<file path="config.mk">
export PLATFORM = asap7
export DESIGN_NAME = elev_scan_display
export DESIGN_NICKNAME = d
export VERILOG_FILES = /design/src/rtl/elev_disp_pkg.sv /design/src/rtl/elev_seg_decode.sv /design/src/rtl/elev_scan_display.sv
export SDC_FILE = /design/constraint.sdc
export NUM_CORES = 1
export LEC_CHECK = 0
export BUFFER_PORTS_ARGS = -buffer_cell BUFx3_ASAP7_75t_R
export CORE_UTILIZATION = 57
export CORNER = BC
export DETAILED_ROUTE_END_ITERATION = 12
export PLACE_DENSITY = 0.87
export SYNTH_ARGS = -nofsm -noshare
export SYNTH_HDL_FRONTEND = slang
export SYNTH_HIERARCHICAL = 1
export SYNTH_MINIMUM_KEEP_SIZE = 0
export SYNTH_SLANG_ARGS = --single-unit
</file>
<file path="constraint.sdc">
# times in ps, capacitances in fF
create_clock -name clk_1khz -period 600 [get_ports clk_1khz]
set_input_delay 120 -clock clk_1khz [delete_from_list [all_inputs] [get_ports clk_1khz]]
set_output_delay 120 -clock clk_1khz [all_outputs]
set_load 5 [all_outputs]
</file>
<file path="src/rtl/elev_disp_pkg.sv">
// Shared constants for the elevator scan display: code field layout and segment patterns.
package elev_disp_pkg;

    localparam int unsigned CODE_W     = 5;
    localparam int unsigned SEG_W      = 8;
    localparam int unsigned AN_W       = 8;
    localparam int unsigned IDX_W      = 3;
    localparam int unsigned LABEL_W    = 4;

    localparam int unsigned CODE_FLOOR_BIT = 4;
    localparam int unsigned REQ_UP_BIT     = 0;
    localparam int unsigned REQ_DN_BIT     = 1;

    localparam logic [SEG_W-1:0] SEG_0     = 8'h3F;
    localparam logic [SEG_W-1:0] SEG_1     = 8'h06;
    localparam logic [SEG_W-1:0] SEG_2     = 8'h5B;
    localparam logic [SEG_W-1:0] SEG_3     = 8'h4F;
    localparam logic [SEG_W-1:0] SEG_4     = 8'h66;
    localparam logic [SEG_W-1:0] SEG_5     = 8'h6D;
    localparam logic [SEG_W-1:0] SEG_6     = 8'h7D;
    localparam logic [SEG_W-1:0] SEG_7     = 8'h07;
    localparam logic [SEG_W-1:0] SEG_8     = 8'h7F;
    localparam logic [SEG_W-1:0] SEG_9     = 8'h6F;
    localparam logic [SEG_W-1:0] SEG_DASH  = 8'h40;
    localparam logic [SEG_W-1:0] SEG_UP    = 8'h01;
    localparam logic [SEG_W-1:0] SEG_DN    = 8'h08;
    localparam logic [SEG_W-1:0] SEG_BLANK = 8'h00;
    localparam logic [AN_W-1:0]  AN_OFF    = 8'hFF;

    // Floor labels above 9 have no digit glyph and show a dash.
    function automatic logic [SEG_W-1:0] floor_seg(input logic [LABEL_W-1:0] value);
        logic [SEG_W-1:0] pattern;
        case (value)
            4'd0:    pattern = SEG_0;
            4'd1:    pattern = SEG_1;
            4'd2:    pattern = SEG_2;
            4'd3:    pattern = SEG_3;
            4'd4:    pattern = SEG_4;
            4'd5:    pattern = SEG_5;
            4'd6:    pattern = SEG_6;
            4'd7:    pattern = SEG_7;
            4'd8:    pattern = SEG_8;
            4'd9:    pattern = SEG_9;
            default: pattern = SEG_DASH;
        endcase
        return pattern;
    endfunction

endpackage

</file>
<file path="src/rtl/elev_seg_decode.sv">
// Combinational decode of one 5-bit display code into a seven-segment pattern.
module elev_seg_decode
    import elev_disp_pkg::*;
(
    input  logic [CODE_W-1:0] code,
    input  logic              blink_on,
    output logic [SEG_W-1:0]  seg_c
);

    // Labels are steady; request bars only show during the blink-on half.
    always_comb begin
        seg_c = SEG_BLANK;
        if (code[CODE_FLOOR_BIT]) begin
            seg_c = floor_seg(code[LABEL_W-1:0]);
        end else if (blink_on) begin
            if (code[REQ_UP_BIT]) seg_c = seg_c | SEG_UP;
            if (code[REQ_DN_BIT]) seg_c = seg_c | SEG_DN;
        end
    end

endmodule

</file>
<file path="src/rtl/elev_scan_display.sv">
// Time-multiplexed 8-digit common-anode driver with blank slots between digits.
module elev_scan_display
    import elev_disp_pkg::*;
#(
    parameter int unsigned DWELL      = 2,
    parameter int unsigned BLINK_HALF = 250
)
(
    input  logic              clk_1khz,
    input  logic              rst_n,
    input  logic [CODE_W-1:0] data1,
    input  logic [CODE_W-1:0] data2,
    input  logic [CODE_W-1:0] data3,
    input  logic [CODE_W-1:0] data4,
    input  logic [CODE_W-1:0] data5,
    input  logic [CODE_W-1:0] data6,
    input  logic [CODE_W-1:0] data7,
    input  logic [CODE_W-1:0] data8,
    output logic [AN_W-1:0]   an,
    output logic [SEG_W-1:0]  seg
);

    localparam int unsigned PHASE_W = (DWELL > 1) ? $clog2(DWELL) : 1;
    localparam int unsigned BLINK_W = (BLINK_HALF > 1) ? $clog2(BLINK_HALF) : 1;
    localparam logic [PHASE_W-1:0] PHASE_LAST = PHASE_W'(DWELL - 1);
    localparam logic [BLINK_W-1:0] BLINK_LAST = BLINK_W'(BLINK_HALF - 1);

    logic [IDX_W-1:0]   idx;
    logic [PHASE_W-1:0] phase;
    logic [BLINK_W-1:0] blink_cnt;
    logic               blink_on;
    logic [CODE_W-1:0]  code_sel_c;
    logic [SEG_W-1:0]   seg_dec_c;

    // Scan position and blink timer advance independently every edge.
    always_ff @(posedge clk_1khz or negedge rst_n) begin
        if (!rst_n) begin
            idx       <= '0;
            phase     <= '0;
            blink_cnt <= '0;
            blink_on  <= 1'b1;
        end else begin
            if (phase == PHASE_LAST) begin
                phase <= '0;
                idx   <= idx + IDX_W'(1);
            end else begin
                phase <= phase + PHASE_W'(1);
            end
            if (blink_cnt == BLINK_LAST) begin
                blink_cnt <= '0;
                blink_on  <= ~blink_on;
            end else begin
                blink_cnt <= blink_cnt + BLINK_W'(1);
            end
        end
    end

    always_comb begin
        code_sel_c = data1;
        case (idx)
            3'd0: code_sel_c = data1;
            3'd1: code_sel_c = data2;
            3'd2: code_sel_c = data3;
            3'd3: code_sel_c = data4;
            3'd4: code_sel_c = data5;
            3'd5: code_sel_c = data6;
            3'd6: code_sel_c = data7;
            3'd7: code_sel_c = data8;
            default: code_sel_c = data1;
        endcase
    end

    elev_seg_decode u_decode (
        .code     (code_sel_c),
        .blink_on (blink_on),
        .seg_c    (seg_dec_c)
    );

    // Phase 0 of every slot is dark so the previous digit never ghosts onto the next.
    always_ff @(posedge clk_1khz or negedge rst_n) begin
        if (!rst_n) begin
            an  <= AN_OFF;
            seg <= SEG_BLANK;
        end else if (phase == '0) begin
            an  <= AN_OFF;
            seg <= SEG_BLANK;
        end else begin
            an  <= ~(AN_W'(1) << idx);
            seg <= seg_dec_c;
        end
    end

endmodule

</file>
# Yosys cells after proc, flatten, opt, wreduce, memory -nomap -nowiden
# Memory sizes are Yosys's and may differ from the RTL's.
# Index checks and enable logic that the tools add are counted.
# Widths: inputs -> output; s select.
# op_classes
n_shift,1
n_eq_ne,8
add_sub_neg,3
n_reduce_logical,1
muxes,9
n_bitwise,2
# ops
operator,count
$mux 8,5
$pmux 5 s8,1
$eq 3x3->1 const B,4
$add 8x1->8 const B,1
$eq 8x8->1 const B,1
$not 8->8,1
$shl 1x3->8 const A,1
$eq 3x2->1 const B,2
$mux 4,1
$add 3x1->3 const B,1
$eq 3x1->1 const B,1
$logic_not 3->1,1
$mux 1,2
$add 1x1->1 const B,1
$not 1->1,1
# totals
input_bits,42
output_inout_bits,16
memories,1
elab_cells,31
romBits,112
reg_bits,29
# mem_list
memory,words,word_bits,rd,rd_clocked_by_memory_dff,write_ports,line,source
(no name shown),16,7,1,0,0,elev_disp_pkg.sv:33,case (value)

# Logic depth before layout (Yosys ltp)
# Gate-level depths: netlist of run 1.
# depth
word_depth,7
ltp_mapped,10
depth_no_buf,8

# Cells and area by module
# Netlist of run 1, hierarchy kept.
# by_module_without_submodules
mod,seq_area_each_um2,instances,area_each_um2,cells_per_inst
elev_scan_display,10.993,1,23.547,165
elev_seg_decode,0.000,1,3.280,33

# Least setup slack after synthesis of run 1
# Ideal clock, no wire load.
# synth_timing
path_type,in2reg
startpoint,in data2[0]
endpoint,reg seg[3]
t_required_ps,585.3
n_path_buf,0
arrival_time_ps,279.2
path_stages,8
setup_slack_ps,306.2
setup_time_ps,14.7
path_cell_list,AND2x2 > AO21x1 > OA211x2 > OA33x2 > AND2x4 > XOR2x2 > AO221x2 > AND2x2
# synth_via
elab_chain_len,4
# synth_lines
element,line,source
start: declaration,elev_scan_display.sv:12,"input logic [CODE_W-1:0] data2,"
$pmux 5 s8,elev_scan_display.sv:60,case (idx)
named net code_sel_c[0],elev_scan_display.sv:32,logic [CODE_W-1:0] code_sel_c;
$mem_v2 16x7,-,
$mux 8,elev_seg_decode.sv:13,if (code[CODE_FLOOR_BIT]) begin
named net seg_dec_c[3],elev_scan_display.sv:33,logic [SEG_W-1:0] seg_dec_c;
$mux 8,elev_scan_display.sv:84,end else if (phase == '0) begin
end signal: assignment,elev_scan_display.sv:89,seg <= seg_dec_c;
end: declaration,elev_scan_display.sv:20,output logic [SEG_W-1:0] seg
# The timed path passes the listed nets, and every way through them passes these cells.
# A chain may end at the register's enable or synchronous reset.

# Final worst setup path of run 1
# layout_timing
startpoint,reg idx[0]
endpoint,reg seg[3]
# layout_via
elab_cells_between_ends,14
cone_classes,eq/ne: 7; mux: 5; reduce/logical: 1; memory: 1
# layout_lines
element,line,source
start: declaration,elev_scan_display.sv:28,logic [IDX_W-1:0] idx;
start signal: assignment,elev_scan_display.sv:45,idx <= idx + IDX_W'(1);
"$eq 3x3->1, or another cell as far along",elev_scan_display.sv:60,
$pmux 5 s8 *,elev_scan_display.sv:60,
named net code_sel_c[0],elev_scan_display.sv:32,
$mem_v2 16x7 *,-,
$mux 8 *,elev_seg_decode.sv:13,
named net seg_dec_c[3],elev_scan_display.sv:33,
$mux 8 *,elev_scan_display.sv:84,
# The timed path passes the listed nets; every way through them passes the cells marked *.

==> flow_metrics.py, run 1 <==
metrics = {
    "critical_path": {
        "crit_path_cell_trace": "INVx2 > OR3x1 > OA211x2 > OA33x2 > AND2x4 > XOR2x2 > AO221x2 > AND2x2",
        "endpoint_kind": "register",
        "critPathSlowestCell": "DFFASRHQNx1",
        "path_delay_family": "flip-flops",
        "crit_path_max_fanout": 23,
        "path_class": "reg -> reg",
        "start_kind": "register",
        "crit_buf_inv": 1,
        "crit_required_ps": 623,
        "critPathArrivalTime_ps": 343,
        "cp_slowest_stage_delay_ps": 86,
    },
    "place": {
        "dp_cells": 320,
        "io_buffers": 57,
        "dp_hpwl_microns": 382.7,
        "finalWeightedCongestion": 0.5170,
    },
    "logic_synthesis": {
        "synth_area_per_cell_sq_um": 0.1355,
        "ys_types": 33,
        "synthCells": 198,
        "synthAdderAreaFrac_pct": 0,
        "synth-compound-area-share_pct": 19.78,
        "synth_comb_area_leader": "simple AND/OR/NAND/NOR gates",
        "synth_top_cell_by_area": "DFFASRHQNx1",
        "async_reset_ff_share_pct": 100.0,
        "yosys_most_used_dff": "DFFASRHQNx1",
        "yosys.area.top_type_share_pct": 40.98,
        "yosys_warnings": 33,
        "yosysSeqAreaShare_pct": 40.98,
        "synth_seq_cells": 29,
        "synth-xor-area-share_pct": 3.587,
        "synthSimpleGateAreaFrac_pct": 24.51,
        "synthTopCellsByArea": "DFFASRHQNx1, AND2x2, AO21x1",
        "synthesis.area_sq_um": 26.83,
    },
    "clock_network": {
        "cts.repair.resized": 0,
        "cts_setup_buffers": 0,
        "clock_sinks": 29,
        "clk_latency_ps": 37,
        "cts_buffer_depth": 2,
        "cts_buffers": 5,
        "cts_tree": "done",
        "clkTransAtPathRegs_ps": 23,
        "cts-root-buf": "BUFx2",
        "hold_buffers": 0,
        "cts_max_level": 2,
    },
    "drt": {
        "finalWirelength_microns": 473,
        "routedWlPerCell_microns": 1.442,
        "drc": 0,
        "vias": 2006,
        "dr.pass1.iters": 3,
        "drtAntennaViolNets": 0,
        "vias_per_cell": 6.116,
        "drt_iter0_drc": 38,
    },
    "global_route": {
        "first_global_vias": 1889,
        "grt-ovfl-total": 0,
        "grtUsageTotal_pct": 7.845,
        "grt_pass1_wl_microns": 784,
        "grt_max_degree": 30,
    },
    "pwr": {
        "ir_worst_vdd_uv": 827.9,
        "p_per_area_nw_per_um2": 3558,
        "cellLeakagePower_uw": 0.02007,
        "power.total_uw": 119.9,
    },
    "sta": {
        "finalClockSkew_ps": 4.088,
        "final-setup-viol-count": 0,
        "slew_violations": 0,
        "final_hold_viol_count": 0,
        "fmax_ghz": 3.122,
        "worst_pin_slew_ps": 108.6,
        "min_period_ps": 320.3,
        "slew_headroom_pct": 66.07,
        "rsz0062_at_grt": "no",
        "final.setup.tns_ps": 0,
        "period_share_pct": 53.39,
    },
    "floorplanning": {
        "rows": 25,
        "ios": 58,
        "die_x_microns": 8.860,
        "die_y_microns": 8.860,
        "initial_core_util_pct": 58.41,
        "design.die.area_sq_um": 78.50,
        "coreArea_sq_um": 45.93,
    },
    "cells_and_area": {
        "drive_above_1_share_pct": 48.20,
        "utilization_pct": 73.40,
        "mostFrequentLayoutCells": "BUFx3, DFFASRHQNx1, TIEHIx1",
        "antenna_cells": 0,
        "final_common_cell": "BUFx3",
        "nFillCells": 241,
        "fin_cells": 328,
        "layout.nets": 319,
        "area_growth_syn_to_layout_pct": 25.65,
    },
    "run": {
        "max_cap_violations": 0,
    },
    "run_status": {
        "outcome": "finished clean",
    },
    "hold_path": {
        "hold_class": "reg -> reg",
    },
}
[cells by family after synthesis]
| logic type | Yosys count |
|---|---|
| buffers and inverters | 42 |
| XOR/XNOR | 6 |
| flip-flops | 29 |
| AND/OR/NAND/NOR | 71 |
| other | 2 |
| AO/OA/AOI/OAI | 48 |
[worst paths after layout]
path / end / slack [ps] / cells past startpoint / from
worst max register to register: seg[3]$_DFF_PN0_ / 280 / 8 / idx[0]$_DFFE_PN0P_
worst min register to register: blink_cnt[0]$_DFF_PN0_ / 44 / 0 / blink_cnt[0]$_DFF_PN0_
max in group asynchronous: an[1]$_DFF_PN1_ / 467 / 1 / rst_n
worst max-delay path: seg[3]$_DFF_PN0_ / 280 / 8 / idx[0]$_DFFE_PN0P_
worst min-delay path: blink_cnt[0]$_DFF_PN0_ / 44 / 0 / blink_cnt[0]$_DFF_PN0_
min in group asynchronous: idx[2]$_DFFE_PN0P_ / 84 / 1 / rst_n
[power breakdown]
part,switching (uW),internal (uW),leakage (uW)
Clock,26.9,20.6,0.000484
Sequential,0,49.9,0.00331
Combinational,9.14,13.4,0.0163
Total,36.0,83.9,0.0201
[per-layer routing]
metal	share of wire (%)	vias to the layer above	routed length, microns	track usage (%)
M7	0	-	0	0
M6	0	0	0	0
M5	6.6	0	31	3.378
M4	13	34	61	4.493
M3	50	137	237	16.33
M2	30	1035	142	14.12
M1	-	800	-	-
[through the flow]
stage	area (sq um)	hold WS, ps	setup WS, ps
finish	33.71	44.19	279.7
global route	33.71	46.34	270.9
CTS	33.71	43.82	280.6
detailed placement	33.01	47.37	286.0
global placement	33.01	47.94	289.7
floorplan	28.05	28.26	306.2
[cells in the mapped netlist, types with 3 or more instances]
master	n
AO32x1	5
AND2x2	27
BUFx3	4
INVx2	3
OA33x2	3
INVx1	25
XNOR2x2	3
NAND2x1	4
OA211x2	6
NOR2x1	3
OR2x2	7
XOR2x2	3
BUFx2	4
OR3x1	8
DFFASRHQNx1	29
AND3x1	8
BUFx6f	4
AO21x1	15
OR4x1	8
OA21x2	10
[area by class of cell]
type | instances | area [sq um] | share of cell area, %
multi-input combinational | 125 | 12.85 | 38.11
sequential | 29 | 10.99 | 32.61
timing repair buffer | 57 | 4.986 | 14.79
tap | 50 | 1.458 | 4.325
inverter | 29 | 1.414 | 4.195
tie | 30 | 1.312 | 3.893
clock buffer | 6 | 0.5395 | 1.600
clock inverter | 2 | 0.1604 | 0.4758
[state kept, by name (all words and copies together) (netlist names)]
register and cells:
phase 1, an 8, idx 3, seg 8, blink_cnt 8, blink_on 1
Note: power is estimated with default switching activity, not from simulation.
==> inputs of run 2 (changes only) <==
--- a/config.mk
+++ b/config.mk
@@ -5,11 +5,12 @@
 export SDC_FILE = /design/constraint.sdc
 export NUM_CORES = 1
 export LEC_CHECK = 0
+export ABC_AREA = 1
 export BUFFER_PORTS_ARGS = -buffer_cell BUFx3_ASAP7_75t_R
-export CORE_UTILIZATION = 57
+export CORE_UTILIZATION = 50
 export CORNER = BC
 export DETAILED_ROUTE_END_ITERATION = 12
-export PLACE_DENSITY = 0.87
+export PLACE_DENSITY = 0.8
 export SYNTH_ARGS = -nofsm -noshare
 export SYNTH_HDL_FRONTEND = slang
 export SYNTH_HIERARCHICAL = 1
==> constraint.sdc (replaced) <==
# times in ps, capacitances in fF
create_clock -name clk_1khz -period 270 [get_ports clk_1khz]
set_input_delay 54 -clock clk_1khz [delete_from_list [all_inputs] [get_ports clk_1khz]]
set_output_delay 54 -clock clk_1khz [all_outputs]
set_load 5 [all_outputs]
==> run 2 against run 1 <==
Critical path depth is 4 higher. Area after synthesis rose by 16%. Sequential share of layout area shrank 4.7 points. Highest routed layer unchanged. Setup slack lost 270 ps. Via count grew 3.5%. Final area is 17% higher. Clock skew shrank 0.45 ps. Core utilization decreased by 6.8 points. Critical path type unchanged. Largest cell class unchanged. Largest power group is now clock.
==> flow_metrics.py, run 2 <==
metrics = {
    "run_status": {
        "outcome": "finished clean",
    },
    "critical_path": {
        "crit_required_ps": 292,
        "r2r_slack_ps": 11,
        "crit_path_max_fanout": 11,
        "start_kind": "register",
        "critPathArrivalTime_ps": 281,
        "worst_r2r_path_depth": 12,
        "path_class": "reg -> reg",
        "endpoint_kind": "register",
    },
    "floorplanning": {
        "die_x_microns": 9.877,
        "rows": 28,
        "die_y_microns": 9.877,
        "initial_core_util_pct": 52.41,
        "ios": 58,
        "coreArea_sq_um": 59.19,
        "design.die.area_sq_um": 97.56,
    },
    "logic_synthesis": {
        "synthTopCellsByArea": "DFFASRHQNx1, NAND3x1, NAND2x1",
        "synth_area_per_cell_sq_um": 0.1343,
        "synth_top_cell_by_area": "DFFASRHQNx1",
        "synthesis.area_sq_um": 31.03,
        "yosysSeqAreaShare_pct": 35.43,
        "synthCells": 231,
        "yosys.area.top_type_share_pct": 35.43,
        "synth_commonest_cells": "INVx1, NAND2x1, DFFASRHQNx1, NAND3x1, NOR2x1",
        "async_reset_ff_share_pct": 100.0,
        "yosys_warnings": 33,
        "yosys_most_used_dff": "DFFASRHQNx1",
        "synth_seq_cells": 29,
        "yosysMostFrequentCell": "INVx1",
        "ys_types": 31,
    },
    "sta": {
        "slew_headroom_pct": 77.61,
        "finalClockSkew_ps": 3.637,
        "final-setup-viol-count": 0,
        "period_share_pct": 95.93,
        "final.setup.tns_ps": 0,
        "rsz0062_at_grt": "no",
        "fmax_ghz": 3.861,
        "worst_pin_slew_ps": 71.66,
        "slew_violations": 0,
        "min_period_ps": 259.0,
        "final_hold_viol_count": 0,
    },
    "clock_network": {
        "cts_max_level": 2,
        "cts-root-buf": "BUFx2",
        "cts_buffer_depth": 2,
        "cts.repair.resized": 0,
        "cts_buffers": 5,
        "clk_latency_ps": 36,
        "clock_sinks": 29,
        "clkTransAtPathRegs_ps": 21,
        "cts_tree": "done",
    },
    "global_route": {
        "first_global_vias": 2118,
        "grtUsageTotal_pct": 6.942,
        "grt_pass1_wl_microns": 896,
        "grt-ovfl-total": 0,
        "grt_max_degree": 30,
    },
    "cells_and_area": {
        "layout.nets": 363,
        "mostFrequentLayoutCells": "BUFx3, INVx1, NAND2x1",
        "final_common_cell": "BUFx3",
        "drive_above_1_share_pct": 36.34,
        "area_growth_syn_to_layout_pct": 26.97,
        "fin_cells": 378,
        "nFillCells": 332,
        "antenna_cells": 0,
        "largestRegisters": "an x8, blink_cnt x8, seg x8",
    },
    "pwr": {
        "power_switching_uw": 78.57,
        "pwr-share-comb_pct": 16.0,
        "pwr-share-clk_pct": 46.5,
        "swShare_pct": 26.54,
        "internal_power_uw": 217.5,
        "ir_worst_vdd_uv": 2318,
        "cellLeakagePower_uw": 0.02404,
        "p_per_area_nw_per_um2": 7516,
        "power_frac_seq_pct": 37.5,
    },
    "drt": {
        "drc": 0,
        "drt_iter0_drc": 30,
        "routedWlPerCell_microns": 1.357,
        "vias": 2076,
        "finalWirelength_microns": 513,
        "dr.pass1.iters": 3,
        "vias_per_cell": 5.492,
        "drtAntennaViolNets": 0,
    },
    "place": {
        "io_buffers": 57,
        "dp_cells": 367,
        "dp_hpwl_microns": 428.7,
        "finalWeightedCongestion": 0.5099,
    },
    "run": {
        "max_cap_violations": 0,
    },
    "hold_path": {
        "hold_class": "in -> async",
    },
}
==> run 2: what timing repair did <==
item | in CTS | in global routing
setup endpoints to repair | 0 | 1
setup buffers | 0 | 3
hold buffers | 0 | 0
==> run 2: worst paths after layout <==
path                                   startpoint                      to
min in group clk_1khz      blink_cnt[0]$_DFF_PN0_  blink_cnt[0]$_DFF_PN0_
max in group asynchronous                   rst_n         an[4]$_DFF_PN1_
max reg2reg                    idx[0]$_DFFE_PN0P_        seg[3]$_DFF_PN0_
min                                         rst_n         phase$_DFF_PN0_
min reg2reg                blink_cnt[0]$_DFF_PN0_  blink_cnt[0]$_DFF_PN0_
max                            idx[0]$_DFFE_PN0P_        seg[3]$_DFF_PN0_
==> run 2: routing by layer <==
metal,track usage (%),wire (microns)
M3,14.24,255
M7,0,0
M6,0,0
M5,2.670,23
M4,3.597,63
M2,13.38,171
==> run 2: power by group through the flow <==
| stage | clock [uW] | sequential [uW] | combinational (uW) |
|---|---|---|---|
| after floorplan | 0 | 114 | 22.6 |
| after global placement | 0 | 114 | 47.1 |
| after detailed placement | 0 | 114 | 47.4 |
| after CTS | 139 | 111 | 47.4 |
| after global routing | 143 | 111 | 49.9 |
| final | 138 | 111 | 47.3 |
==> run 2: worst max-delay path, cell delays in order, from the launching register on <==
cell         delay (ps)
DFFASRHQNx1          41
BUFx3                27
NOR2x2               34
NAND3x1              20
OAI21x1              11
NOR2x1                9
AOI21x1              19
NOR2x2               16
INVx3                 7
AOI21x1              16
OAI21x1              15
NAND2x2               8
AND2x2               15
==> run 2: layout make-up <==
cell class / count / area (sq um) / area share, %
tie cells: 30 / 1.312 / 3.331
inverters: 44 / 2.158 / 5.477
flip-flops and latches: 29 / 10.99 / 27.91
well taps: 56 / 1.633 / 4.145
repair buffers: 64 / 5.832 / 14.80
multi-input cells: 147 / 16.52 / 41.93
clock buffers: 8 / 0.9477 / 2.406
==> run 2: logic make-up (layout without fill, tap and decap cells) <==
family / after synthesis / after routing / synth area share [%]
AND/OR/NAND/NOR: 111 / 111 / 39.43
buffers and inverters: 53 / 116 / 11.04
AO/OA/AOI/OAI: 31 / 31 / 11.23
flip-flops: 29 / 29 / 35.43
XOR/XNOR: 5 / 5 / 2.585
other: 2 / 30 / 0.2820
==> run 2: metrics by stage <==
stage | power [uW] | util, % | setup slack [ps] | hold slack (ps) | instance area (sq um)
detailed placement | 161.8 | 64.31 | 10.30 | 44.93 | 38.07
CTS | 297.3 | 65.91 | 5.149 | 22.89 | 39.02
finish | 296.1 | 66.55 | 10.98 | 20.93 | 39.40
floorplan | 137.1 | - | 28.21 | 28.21 | 32.25
global placement | 161.5 | 64.31 | 13.68 | 44.37 | 38.07
global route | 304.2 | 66.55 | 0.5627 | 21.65 | 39.40
==> inputs of run 3 (changes only) <==
--- a/config.mk
+++ b/config.mk
@@ -11,6 +11,7 @@
 export CORNER = BC
 export DETAILED_ROUTE_END_ITERATION = 12
 export PLACE_DENSITY = 0.8
+export REMOVE_ABC_BUFFERS = 1
 export SYNTH_ARGS = -nofsm -noshare
 export SYNTH_HDL_FRONTEND = slang
 export SYNTH_HIERARCHICAL = 1
==> run 3 against run 2 <==
Sequential share of layout area rose by 0.22 points. Critical path type unchanged. Highest routed layer unchanged. Global-route usage fell by 0.33 points. Register-to-register slack improved by 2 ps. Cell count did not move.
==> flow_metrics.py, run 3 (synthesized netlist as in run 2, its figures left out) <==
metrics = {
    "critical_path": {
        "crit_path_max_fanout": 10,
        "r2r_slack_ps": 13,
        "critPathSlowestCell": "DFFASRHQNx1",
        "path_class": "reg -> reg",
        "crit_path_cell_trace": "BUFx3 > INVx8 > NOR2x2 > NAND2x2 > OAI21x1 > NOR2x1 > AOI21x1 > NOR2x2 > INVx3 > AOI21x1 > OAI21x1 > NAND2x2 > AND2x2",
        "endpoint_kind": "register",
        "crit_required_ps": 293,
        "worst_r2r_path_depth": 13,
        "worstSetupStartpoint": "idx[0]$_DFFE_PN0P_",
        "path_delay_family": "simple AND/OR/NAND/NOR gates",
        "r2r-start": "idx[0]$_DFFE_PN0P_",
        "r2r_end": "seg[3]$_DFF_PN0_",
        "cp_slowest_stage_delay_ps": 41,
        "start_kind": "register",
        "critPathArrivalTime_ps": 280,
        "crit_buf_inv": 3,
    },
    "clock_network": {
        "hold_buffers": 0,
        "clk_latency_ps": 37,
        "cts-root-buf": "BUFx2",
        "cts_setup_buffers": 0,
        "cts_buffers": 5,
        "cts_tree": "done",
        "cts.repair.resized": 0,
        "clock_sinks": 29,
        "cts_buffer_depth": 2,
        "cts_max_level": 2,
        "clkTransAtPathRegs_ps": 23,
    },
    "cells_and_area": {
        "finish.instance_area_sq_um": 39.09,
        "final_common_cell": "BUFx3",
        "largestRegisters": "an x8, blink_cnt x8, seg x8",
        "layout.nets": 363,
        "antenna_cells": 0,
        "nFillCells": 339,
        "area_growth_syn_to_layout_pct": 25.99,
        "mostFrequentLayoutCells": "BUFx3, INVx1, NAND2x1",
        "drive_above_1_share_pct": 36.34,
    },
    "run_status": {
        "outcome": "finished clean",
    },
    "drt": {
        "finalWirelength_microns": 513,
        "dr.pass1.iters": 2,
        "drt_iter0_drc": 36,
        "drtAntennaViolNets": 0,
        "vias": 2094,
        "m3_length_microns": 248,
        "routedWlPerCell_microns": 1.357,
        "vias_per_cell": 5.540,
        "wl_m4_microns": 62,
        "drc": 0,
        "drt-m2-wl_microns": 172,
    },
    "sta": {
        "min_period_ps": 257.5,
        "rsz0062_at_grt": "no",
        "slew_violations": 0,
        "finalClockSkew_ps": 3.621,
        "fin_hold_ws_ps": 19.07,
        "final_hold_viol_count": 0,
        "worst_pin_slew_ps": 77.23,
        "setup_slack_ps": 12.51,
        "period_share_pct": 95.37,
        "final-setup-viol-count": 0,
        "slew_headroom_pct": 75.87,
        "fmax_ghz": 3.884,
    },
    "floorplanning": {
        "ios": 58,
        "initial_core_util_pct": 52.41,
        "design.die.area_sq_um": 97.56,
        "rows": 28,
        "die_x_microns": 9.877,
        "coreArea_sq_um": 59.19,
        "die_y_microns": 9.877,
    },
    "place": {
        "place_ws_ps": 7.025,
        "finalWeightedCongestion": 0.5137,
        "place_area_sq_um": 37.92,
        "io_buffers": 57,
        "dp_hpwl_microns": 427.2,
    },
    "pwr": {
        "p_per_area_nw_per_um2": 6761,
        "cellLeakagePower_uw": 0.02367,
        "ir_worst_vdd_uv": 2664,
    },
    "global_route": {
        "grtUsageTotal_pct": 6.617,
        "first_global_vias": 2028,
        "grt-ovfl-total": 0,
        "grt_pass1_wl_microns": 853,
        "grt_max_degree": 30,
    },
    "run": {
        "max_cap_violations": 0,
    },
    "hold_path": {
        "hold_class": "in -> async",
    },
}
[run 3: cell count changes in the layout (fill, tap and decap cells not counted), sizes merged]
cell	change
INV	+2
BUF	-2
[run 3: power by group]
part	leakage [uW]	internal, uW	total, uW	switching [uW]
Clock	0.000484	45.8	106	60.3
Combinational	0.0199	23.7	47.3	23.6
Sequential	0.00331	111	111	0
Total	0.0237	180	264	83.9
[run 3: per-layer routing]
| metal | global-route usage (%) | vias up | part of all wire [%] |
|---|---|---|---|
| M7 | 0 | - | 0 |
| M6 | 0 | 0 | 0 |
| M5 | 2.713 | 0 | 5.7 |
| M4 | 3.555 | 24 | 12 |
| M3 | 12.91 | 111 | 48 |
| M2 | 13.31 | 1094 | 34 |
| M1 | - | 865 | - |
[run 3: cell type report]
cell class / instances / area, sq um / share of cell area (%)
tap: 56 / 1.633 / 4.178
clock buffer: 6 / 0.5395 / 1.380
timing repair buffer: 64 / 5.774 / 14.77
multi-input combinational: 147 / 16.52 / 42.26
sequential: 29 / 10.99 / 28.12
inverter: 44 / 2.158 / 5.520
clock inverter: 2 / 0.1604 / 0.4103
tie: 30 / 1.312 / 3.357
[run 3: worst max path at each step]
| stage | end | slack, ps | cells past startpoint |
|---|---|---|---|
| after floorplan | seg[3]$_DFF_PN0_ | -47 | 12 |
| after global placement | seg[3]$_DFF_PN0_ | 11 | 12 |
| after detailed placement | seg[3]$_DFF_PN0_ | 7 | 12 |
| after CTS | seg[3]$_DFF_PN0_ | 0.9 | 12 |
| after global routing | seg[3]$_DFF_PN0_ | 4 | 13 |
| final | seg[3]$_DFF_PN0_ | 13 | 13 |
[run 3: through the flow]
stage | total power (uW) | cells | utilization [%] | setup TNS (ps)
6_report | 264.3 | 378 | 66.03 | 0
5_1_grt | 271.4 | 378 | 66.03 | 0
4_1_cts | 265.3 | 374 | 65.25 | 0
3_5_place_dp | 161.8 | 366 | 64.06 | 0
3_3_place_gp | 161.5 | 366 | 64.06 | 0
2_1_floorplan | 136.8 | 250 | - | -277.6
